===== src/rtl/pipe_stage_latch.sv =====
// pipe_stage_latch: elastic 2-entry skid pipeline register with flush and NOP bubbles; PIPE_STAGE_PERF_EN adds stall/bubble counters
module pipe_stage_latch #(
  parameter int LANES  = 6,
  parameter int WIDTH  = 16,
  parameter int CTRL_W = 10
) (
  input  logic                              clk,
  input  logic                              rst_n,
  input  logic                              in_valid,
  output logic                              in_ready,
  input  logic [LANES-1:0][WIDTH-1:0]       in_data,
  input  logic [CTRL_W-1:0]                 in_ctrl,
  output logic                              out_valid,
  input  logic                              out_ready,
  output logic [LANES-1:0][WIDTH-1:0]       out_data,
  output logic [CTRL_W-1:0]                 out_ctrl,
  input  logic                              flush,
  output logic [1:0]                        occupancy
`ifdef PIPE_STAGE_PERF_EN
  ,
  output logic [15:0]                       stall_cnt,
  output logic [15:0]                       bubble_cnt
`endif
);
  typedef enum logic [1:0] {EMPTY = 2'd0, ONE = 2'd1, FULL = 2'd2} state_t;
  state_t state_q, state_d;
  logic [LANES-1:0][WIDTH-1:0] main_data_q, main_data_d, skid_data_q, skid_data_d;
  logic [CTRL_W-1:0] main_ctrl_q, main_ctrl_d, skid_ctrl_q, skid_ctrl_d;
  logic acc, ret;
  assign in_ready  = state_q != FULL;
  assign out_valid = state_q != EMPTY;
  assign out_data  = main_data_q;
  assign out_ctrl  = out_valid ? main_ctrl_q : '0;
  assign occupancy = state_q;
  always_comb begin
    acc         = in_valid & in_ready;
    ret         = out_valid & out_ready;
    state_d     = state_q;
    main_data_d = main_data_q;
    main_ctrl_d = main_ctrl_q;
    skid_data_d = skid_data_q;
    skid_ctrl_d = skid_ctrl_q;
    if (flush) begin
      state_d = EMPTY;
    end else if (state_q == FULL) begin
      if (ret) begin
        state_d     = ONE;
        main_data_d = skid_data_q;
        main_ctrl_d = skid_ctrl_q;
      end
    end else if (acc && (state_q == EMPTY || ret)) begin
      state_d     = ONE;
      main_data_d = in_data;
      main_ctrl_d = in_ctrl;
    end else if (acc) begin
      state_d     = FULL;
      skid_data_d = in_data;
      skid_ctrl_d = in_ctrl;
    end else if (ret) begin
      state_d = EMPTY;
    end
  end
  always_ff @(posedge clk or negedge rst_n)
    if (!rst_n) begin
      state_q     <= EMPTY;
      main_data_q <= '0;
      main_ctrl_q <= '0;
      skid_data_q <= '0;
      skid_ctrl_q <= '0;
    end else begin
      state_q     <= state_d;
      main_data_q <= main_data_d;
      main_ctrl_q <= main_ctrl_d;
      skid_data_q <= skid_data_d;
      skid_ctrl_q <= skid_ctrl_d;
    end
`ifdef PIPE_STAGE_PERF_EN
  logic [15:0] stall_cnt_q, stall_cnt_d, bubble_cnt_q, bubble_cnt_d;
  assign stall_cnt  = stall_cnt_q;
  assign bubble_cnt = bubble_cnt_q;
  always_comb begin
    stall_cnt_d  = (out_valid && !out_ready && !(&stall_cnt_q)) ? stall_cnt_q + 16'd1 : stall_cnt_q;
    bubble_cnt_d = (!out_valid && !(&bubble_cnt_q)) ? bubble_cnt_q + 16'd1 : bubble_cnt_q;
  end
  always_ff @(posedge clk or negedge rst_n)
    if (!rst_n) begin
      stall_cnt_q  <= '0;
      bubble_cnt_q <= '0;
    end else begin
      stall_cnt_q  <= stall_cnt_d;
      bubble_cnt_q <= bubble_cnt_d;
    end
`endif
endmodule


===== config.mk =====
export PLATFORM = ihp-sg13g2
export DESIGN_NAME = pipe_stage_latch
export DESIGN_NICKNAME = d
export VERILOG_FILES = /design/src/rtl/pipe_stage_latch.sv
export SDC_FILE = /design/constraint.sdc
export NUM_CORES = 1
export LEC_CHECK = 0
export ABC_AREA = 1
export BUFFER_PORTS_ARGS = -buffer_cell sg13g2_buf_2
export CAP_MARGIN = 20
export CORE_UTILIZATION = 60
export CTS_CLUSTER_DIAMETER = 40
export DETAILED_ROUTE_END_ITERATION = 8
export PLACE_DENSITY = 0.86
export SLEW_MARGIN = 20
export SYNTH_ARGS = -nofsm -noshare
export SYNTH_HDL_FRONTEND = slang
export SYNTH_SLANG_ARGS = --single-unit

===== constraint.sdc =====
create_clock -name clk -period 1.8 [get_ports clk]
set_input_delay 0.36 -clock clk [delete_from_list [all_inputs] [get_ports clk]]
set_output_delay 0.36 -clock clk [all_outputs]
set_load 0.01 [all_outputs]

# Word-level counts from Yosys, hierarchy flattened
# Cells that the tools add are included.
[word_totals] out_inout_bits=110 wordCells=46 reg_bits=214
[op_classes] eq_ne=4 n_reduce_logical=9 mux=13 n_bitwise=5
[ops] op="two-way mux 96 bit" count=3
[ops] op="two-way mux 10 bit" count=4
[ops] op="two-way mux 2 bit" count=6
[ops] op="inequality test 2 bit, second input constant" count=2
[ops] op="AND reduction 4 bit" count=1
[ops] op="nonzero test 2 bit" count=2
[ops] op="nonzero test 4 bit" count=1
[ops] op="inequality test 3 bit, second input constant" count=1
[ops] op="NOT 1 bit" count=3
[ops] op="AND reduction 3 bit" count=1
[ops] op="bitwise AND 1 bit" count=2
[ops] op="equality test 2 bit, second input constant" count=1
[ops] op="zero test 2 bit" count=1
[ops] op="AND reduction 2 bit" count=1
[ops] op="logical AND 1 bit" count=1
[ops] op="logical OR 1 bit" count=1

# Logic depth before layout (Yosys ltp)
# Gate-level depths: netlist of run 1.
[logic_depth] word_depth=7 mapped_depth=11

# Worst setup path before layout of run 1
# OpenSTA, ideal clock, no wires.
[synth_timing] path_kind="input to register" start="in out_ready" end="reg main_data_q, in the netlist out_data[51]" path_buffers=4 path_slack_ns=0.698 stages=9 required_time_ns=1.682 arrival_ns=0.984 cell_sequence="inv_1 -> nand2_1 -> buf_2 -> nand3_1 -> buf_8 -> buf_16 -> buf_8 -> nand2_2 -> nand2_2"
[synth_between] elab_chain_cells=5
[synth_lines] item="start: declaration" line_no="14" rtl="input logic out_ready,"
[synth_lines] item="bitwise AND 1 bit (*)" line_no="37" rtl="ret = out_valid & out_ready;"
[synth_lines] item="logical OR 1 bit" line_no="51" rtl="end else if (acc && (state_q == EMPTY || ret)) begin"
[synth_lines] item="logical AND 1 bit" line_no="51"
[synth_lines] item="nonzero test 2 bit (no source line)"
[synth_lines] item="AND reduction 3 bit (no source line) (*)"
[synth_lines] item="end signal: assignment" line_no="72" rtl="main_data_q <= main_data_d;"
[synth_lines] item="end: declaration" line_no="27" rtl="logic [LANES-1:0][WIDTH-1:0] main_data_q, main_data_d, skid_data_q, skid_data_d;"
# Mark *: on every way between the ends. The rest lies on a longest branch, timed or not.
# A chain may end at the register's enable or synchronous reset.

# Final worst setup path of run 1
[layout_timing] start="reg state_q[1] (netlist: occupancy[1])" end="out out_ctrl[8]"
[layout_between] elab_chain_cells=2
[layout_lines] item="start: declaration" line_no="26" rtl="state_t state_q, state_d;"
[layout_lines] item="start signal: assignment" line_no="71" rtl="state_q <= state_d;"
[layout_lines] item="nonzero test 2 bit" line_no="31" rtl="assign out_valid = state_q != EMPTY;"
[layout_lines] item="two-way mux 10 bit" line_no="33" rtl="assign out_ctrl = out_valid ? main_ctrl_q : '0;"
[layout_lines] item="end: declaration" line_no="16" rtl="output logic [CTRL_W-1:0] out_ctrl,"
# Every way passes these cells.

==> out/results.tsv, run 1 <==
stage	metric	value	unit
synth	synth-seq-cells	214	
grt	grt_use_total	12.05	%
clock_tree	cts-root-buf	buf_8	
setup_path	cp_max_fo	8	
sta	report.final.slew_viol_count	0	
setup_path	path_class	flop to output pin	
place	place_inst	1618	
sta	fin_crit	1.667	ns
synth	netlist_instances	1301	
final_layout	area_growth	24.97	%
min_path	hp-class	input pin to flop	
sta	fmax	599.9	MHz
sta	rsz0062_at_grt	no	
clock_tree	cts_tree	built	
detailed_routing	dr.pass1.iters	5	
power_and_ir_drop	p_total	15.76	mW
sta	tightest_slew	0.2658	ns
synth	syn_area_per_cell	14.92	sq um
clock_tree	ctsLongestPathBuffers	3	
job	cap_viol_max_count	0	
power_and_ir_drop	vdd_ir_drop_max	0.01060	V
place	io_buffers	220	
detailed_routing	viasPerCell	5.823	
detailed_routing	drtIter0Drc	632	
min_path	min_delay_worst_endpoint	skid_data_q[29]	
place	place_congestion	0.5300	
final_layout	drive_gt1_share	21.04	%
floorplan	die_h	214.9	microns
status	status	complete, no violations	
floorplan	core	31890	sq um
clock_tree	htreeDepth	3	
sta	finalClockSkew	0.004390	ns
power_and_ir_drop	p_clk_share	38.3	%
setup_path	start_kind	flop	
setup_path	crit_arrival	1.31	ns
synth	syn_nets	1412	
setup_path	end_kind	output pin	
final_layout	finalNetCount	1779	
place	dpl.hpwl	31420	microns
min_path	hold-path-cell-count	3	
final_layout	seqCellArea	10480	sq um
setup_path	rr_worst_depth	10	
clock_tree	cts_sinks	214	
final_layout	utilization	76.07	%
grt	grt_max_degree	9	
floorplan	initial_utilization	60.87	%
min_path	min_from	in_data[29]	
detailed_routing	via_count	9881	
place	pre_cts_slack	0.2236	ns
power_and_ir_drop	comb_power_share	9.9	%
final_layout	final_common_cell	nand2_1	
final_layout	layout_common_cells	501 x nand2_1, 237 x buf_2, 214 x dfrbpq_1, 213 x nand3_1, 170 x buf_1	
setup_path	r2r-end	out_data[91]	
power_and_ir_drop	sequentialPowerShare	51.7	%
final_layout	num-fill-cells	1316	
power_and_ir_drop	powerDensity	649.8	nW/um^2
sta	max_slew_margin	89.40	%
floorplan	die_area	46170	sq um
clock_tree	cts.reportedPaths.clkPinSlew	0.02	ns
sta	setup_violations	0	
sta	drv_fanout	0	
detailed_routing	wl_per_cell	24.85	microns
synth	yosysWarnings	1	
clock_tree	cts_setup_buffers	0	
clock_tree	cts_inserted_buffers	48	
floorplan	ioPinCount	221	
power_and_ir_drop	p_sw	3.008	mW
power_and_ir_drop	p_int	12.76	mW
setup_path	cp.required	1.44	ns
synth	yosysUniqueCellTypes	17	
synth	synthesis.area	19410	sq um
detailed_routing	antenna_left	0	
sta	layout_setup_ws	0.1331	ns
clock_tree	clk_latency	0.30	ns
sta	tns	0	ns
setup_path	r2r_start	occupancy[0]	
synth	seq_area_frac_synth	54.00	%
final_layout	layoutNonFillerInstCount	1697	
grt	grt_pass1_wl	65840	microns
floorplan	rows	47	
power_and_ir_drop	p_leak	680.7	nW
detailed_routing	drc	0	
clock_tree	cts_hold_buffers	0	
grt	gr-total-overflow	0	
setup_path	rrSetupSlack	0.22	ns
grt	grt_pass1_vias	9831	
floorplan	tap-cell-count	0	
final_layout	n_antenna_cell	0	
final_layout	multi_input_area	7120	sq um
clock_tree	postCtsResizedCells	0	
grt	grt_antenna_before_repair	0	
floorplan	fp.dieW	214.9	microns
sta	hold_violations	0	
sta	fin_crit_sh	92.60	%
detailed_routing	routed_wirelength	42170	microns
power_and_ir_drop	switching_share	19.08	%
==> cell type report <==
cell class | count | area share [%]
inverter | 112 | 2.565
timing repair buffer | 414 | 14.44
sequential | 214 | 43.21
clock buffer | 63 | 9.984
multi-input combinational | 878 | 29.34
clock inverter | 16 | 0.4562
==> routing by layer <==
metal   vias to the layer above  track usage [%]  share of wire, %  routed length, microns
Metal5                        -                0             0.043                      18
Metal4                        4           0.9832               5.7                    2419
Metal2                     4456            30.74                53                   22220
Metal3                      368            17.89                42                   17510
Metal1                     5053                -                 -                       -
==> Yosys cell counts <==
| master | number | area (sq um) |
|---|---|---|
| o21ai_1 | 106 | 961.6 |
| inv_8 | 1 | 18.14 |
| nand2_1 | 501 | 3636 |
| nor2_1 | 5 | 36.29 |
| buf_4 | 28 | 406.4 |
| buf_16 | 3 | 136.1 |
| buf_8 | 7 | 165.1 |
| inv_1 | 111 | 604.2 |
| dfrbpq_1 | 214 | 10480 |
| nand2_2 | 39 | 424.6 |
| nand3_1 | 213 | 1932 |
| nor3_1 | 1 | 9.072 |
| buf_2 | 29 | 263.1 |
| a21oi_1 | 2 | 18.14 |
| nor2_2 | 1 | 10.89 |
| buf_1 | 30 | 217.7 |
| nor2b_1 | 10 | 90.72 |
==> per-stage QoR <==
step	hold slack, ns	area (sq um)
finish	0.2422	24260
global route	0.2129	24260
CTS	0.2190	24260
detailed placement	0.2757	21730
global placement	0.2725	21730
floorplan	0.2633	19410
==> power by group through the flow <==
stage / Clock [mW] / Sequential [mW] / Combinational (mW)
final: 6.04 / 8.15 / 1.57
after global routing: 6.29 / 8.22 / 1.75
after CTS: 6.07 / 8.15 / 1.57
after detailed placement: 0 / 8.18 / 1.53
after global placement: 0 / 8.16 / 1.46
after floorplan: 0 / 8.16 / 0.786
==> flip-flops by register name, indices dropped and copies added (netlist names) <==
| name | cells |
|---|---|
| out_data | 96 |
| skid_data_q | 96 |
| skid_ctrl_q | 10 |
| main_ctrl_q | 10 |
| occupancy | 2 |
==> how the worst max path moves through the flow <==
| stage | startpoint | to | slack (ns) | depth (start not counted) |
|---|---|---|---|---|
| 6_report | occupancy[1] | out_ctrl[8] | 0.13 | 5 |
| 5_1_grt | occupancy[1] | out_ctrl[6] | 0.005 | 5 |
| 4_1_cts | occupancy[0] | in_ready | 0.08 | 5 |
| 3_5_place_dp | out_ready | skid_data_q[68] | 0.22 | 9 |
| 3_3_place_gp | out_ready | skid_data_q[68] | 0.26 | 9 |
| 2_1_floorplan | out_ready | out_data[51] | 0.70 | 9 |
==> worst max-delay path, cell delays in order (launching register included) <==
cell      delay [ns]
dfrbpq_1        0.23
buf_1           0.16
nor2_1          0.24
buf_1           0.21
nor2b_1         0.06
buf_2           0.09
==> logic make-up (layout without fill, tap and decap cells) <==
group | count (synthesis) | count (layout) | share of synthesized area (%)
buf+inv | 209 | 605 | 9.327
compound gates | 108 | 108 | 5.047
simple gates | 770 | 770 | 31.63
flops | 214 | 214 | 54.00
Note: power is estimated with default switching activity, not from simulation.
==> inputs of run 2 (changes only) <==
--- a/config.mk
+++ b/config.mk
@@ -13,3 +13,4 @@
 export DETAILED_ROUTE_END_ITERATION = 8
-export PLACE_DENSITY = 0.86
+export PLACE_DENSITY = 0.87
+export SKIP_CTS_REPAIR_TIMING = 1
 export SLEW_MARGIN = 20
==> constraint.sdc (replaced) <==
create_clock -name clk -period 1.8 [get_ports clk]
set_input_delay 0 -clock clk [delete_from_list [all_inputs] [get_ports clk]]
set_output_delay 0 -clock clk [all_outputs]
set_load 0.01 [all_outputs]
==> out/results.tsv, run 2 (synthesis gave the netlist of run 1 again) <==
stage	metric	value	unit
setup_path	start_kind	flop	
sta	fin_crit	1.543	ns
sta	layout_setup_ws	0.2566	ns
final_layout	area_growth	33.44	%
grt	grt_use_total	11.49	%
clock_tree	cts-root-buf	buf_8	
power_and_ir_drop	p_leak	626.3	nW
final_layout	final_common_cell	nand2_1	
final_layout	utilization	81.23	%
clock_tree	cts.reportedPaths.clkPinSlew	0.02	ns
final_layout	finalNetCount	1877	
floorplan	die_h	214.9	microns
setup_path	path_cells	inv_8, buf_1, buf_1, buf_1, buf_1, nand3_1, nand2_1, nand3_1, nand2_1	
setup_path	cp.required	1.98	ns
job	cap_viol_max_count	0	
setup_path	rrSetupSlack	0.26	ns
floorplan	initial_utilization	60.87	%
place	pre_cts_slack	0.3555	ns
sta	setup_violations	0	
clock_tree	clk_latency	0.30	ns
floorplan	tap-cell-count	0	
min_path	hp-class	input pin to asynchronous set/reset pin	
sta	hold_violations	0	
grt	grt_max_degree	9	
final_layout	num-fill-cells	1146	
grt	grt_pass1_vias	9689	
detailed_routing	dr.pass1.iters	4	
clock_tree	cts_inserted_buffers	48	
final_layout	n_antenna_cell	0	
sta	tns	0	ns
setup_path	slowest_stage	dfrbpq_1	
place	dpl.hpwl	31280	microns
floorplan	ioPinCount	221	
setup_path	cp_max_fo	8	
clock_tree	htreeDepth	3	
status	status	complete, no violations	
detailed_routing	antenna_left	0	
detailed_routing	routed_wirelength	46750	microns
final_layout	multi_input_area	7120	sq um
place	io_buffers	220	
setup_path	end_kind	flop	
detailed_routing	wl_per_cell	26.09	microns
grt	grt_antenna_before_repair	0	
detailed_routing	drtIter0Drc	767	
sta	rsz0062_at_grt	no	
setup_path	cp_common_cell	buf_1	
sta	max_slew_margin	86.67	%
sta	tightest_slew	0.3343	ns
sta	hold_ws	0.1161	ns
setup_path	max_stage_delay	0.27	ns
floorplan	rows	47	
floorplan	fp.dieW	214.9	microns
floorplan	core	31890	sq um
place	place_congestion	0.5365	
detailed_routing	drc	0	
setup_path	path_class	flop to flop	
setup_path	r2r_start	occupancy[0]	
grt	grt_pass1_wl	63280	microns
power_and_ir_drop	vdd_ir_drop_max	0.01908	V
floorplan	die_area	46170	sq um
sta	fin_crit_sh	85.74	%
sta	drv_fanout	0	
final_layout	drive_gt1_share	19.03	%
power_and_ir_drop	p_total	16.06	mW
sta	report.final.slew_viol_count	0	
final_layout	seqCellArea	10480	sq um
detailed_routing	viasPerCell	5.860	
setup_path	crit_arrival	1.72	ns
sta	finalClockSkew	0.009821	ns
setup_path	startpoint	occupancy[0]	
clock_tree	ctsLongestPathBuffers	3	
final_layout	layout_common_cells	501 x nand2_1, 227 x buf_2, 214 x dfrbpq_1, 213 x nand3_1, 175 x buf_1	
detailed_routing	via_count	10500	
sta	fmax	647.9	MHz
clock_tree	cts_tree	built	
clock_tree	cts_sinks	214	
power_and_ir_drop	powerDensity	619.9	nW/um^2
grt	gr-total-overflow	0	
==> run 2: cell count changes in the layout (fill, tap and decap cells not counted) <==
| cell | delta |
|---|---|
| buf_2 | -10 |
| dlygate4sd3_1 | +107 |
| buf_1 | +5 |
| buf_4 | -3 |
| inv_1 | -1 |
| buf_8 | -8 |
| buf_16 | +4 |
| inv_2 | +1 |
==> run 2: area by class of cell <==
cell class | instances | share of cell area (%)
sequential | 214 | 40.47
multi-input combinational | 878 | 27.48
clock buffer | 60 | 9.413
inverter | 112 | 2.402
clock inverter | 16 | 0.4342
timing repair buffer | 512 | 19.80
==> run 2: report_power, final <==
group          internal, mW  switching, mW
combinational         0.789          0.953
sequential             7.78          0.401
clock                  4.34           1.79
==> run 2: per-stage QoR <==
| stage | std cells | cell area, sq um |
|---|---|---|
| 2_1_floorplan | 1301 | 19410 |
| 3_3_place_gp | 1609 | 21610 |
| 3_5_place_dp | 1609 | 21610 |
| 4_1_cts | 1685 | 24160 |
| 5_1_grt | 1792 | 25910 |
| 6_report | 1792 | 25910 |
==> run 2: path summary, 6_finish.rpt <==
check | cells past startpoint | end
max | 9 | out_data[50]
min | 2 | skid_data_q[71]
max reg2reg | 9 | out_data[50]
min reg2reg | 2 | out_data[48]
max in group asynchronous | 4 | skid_data_q[77]
min in group clk | 6 | out_data[71]
==> run 2: per-layer routing <==
metal,vias to the layer above,wire length (microns),global-route usage (%),part of all wire [%]
Metal5,-,0,0,0
Metal4,0,2731,0.09546,5.8
Metal3,423,18810,18.41,40
Metal2,4841,25210,28.46,54
Metal1,5238,-,-,-
==> run 2: worst max-delay path: cells and delay by family (launching register included) <==
kind,cells,cell delay [ns]
AND/OR/NAND/NOR,4,0.37
buffers and inverters,5,0.78
flip-flops,1,0.27
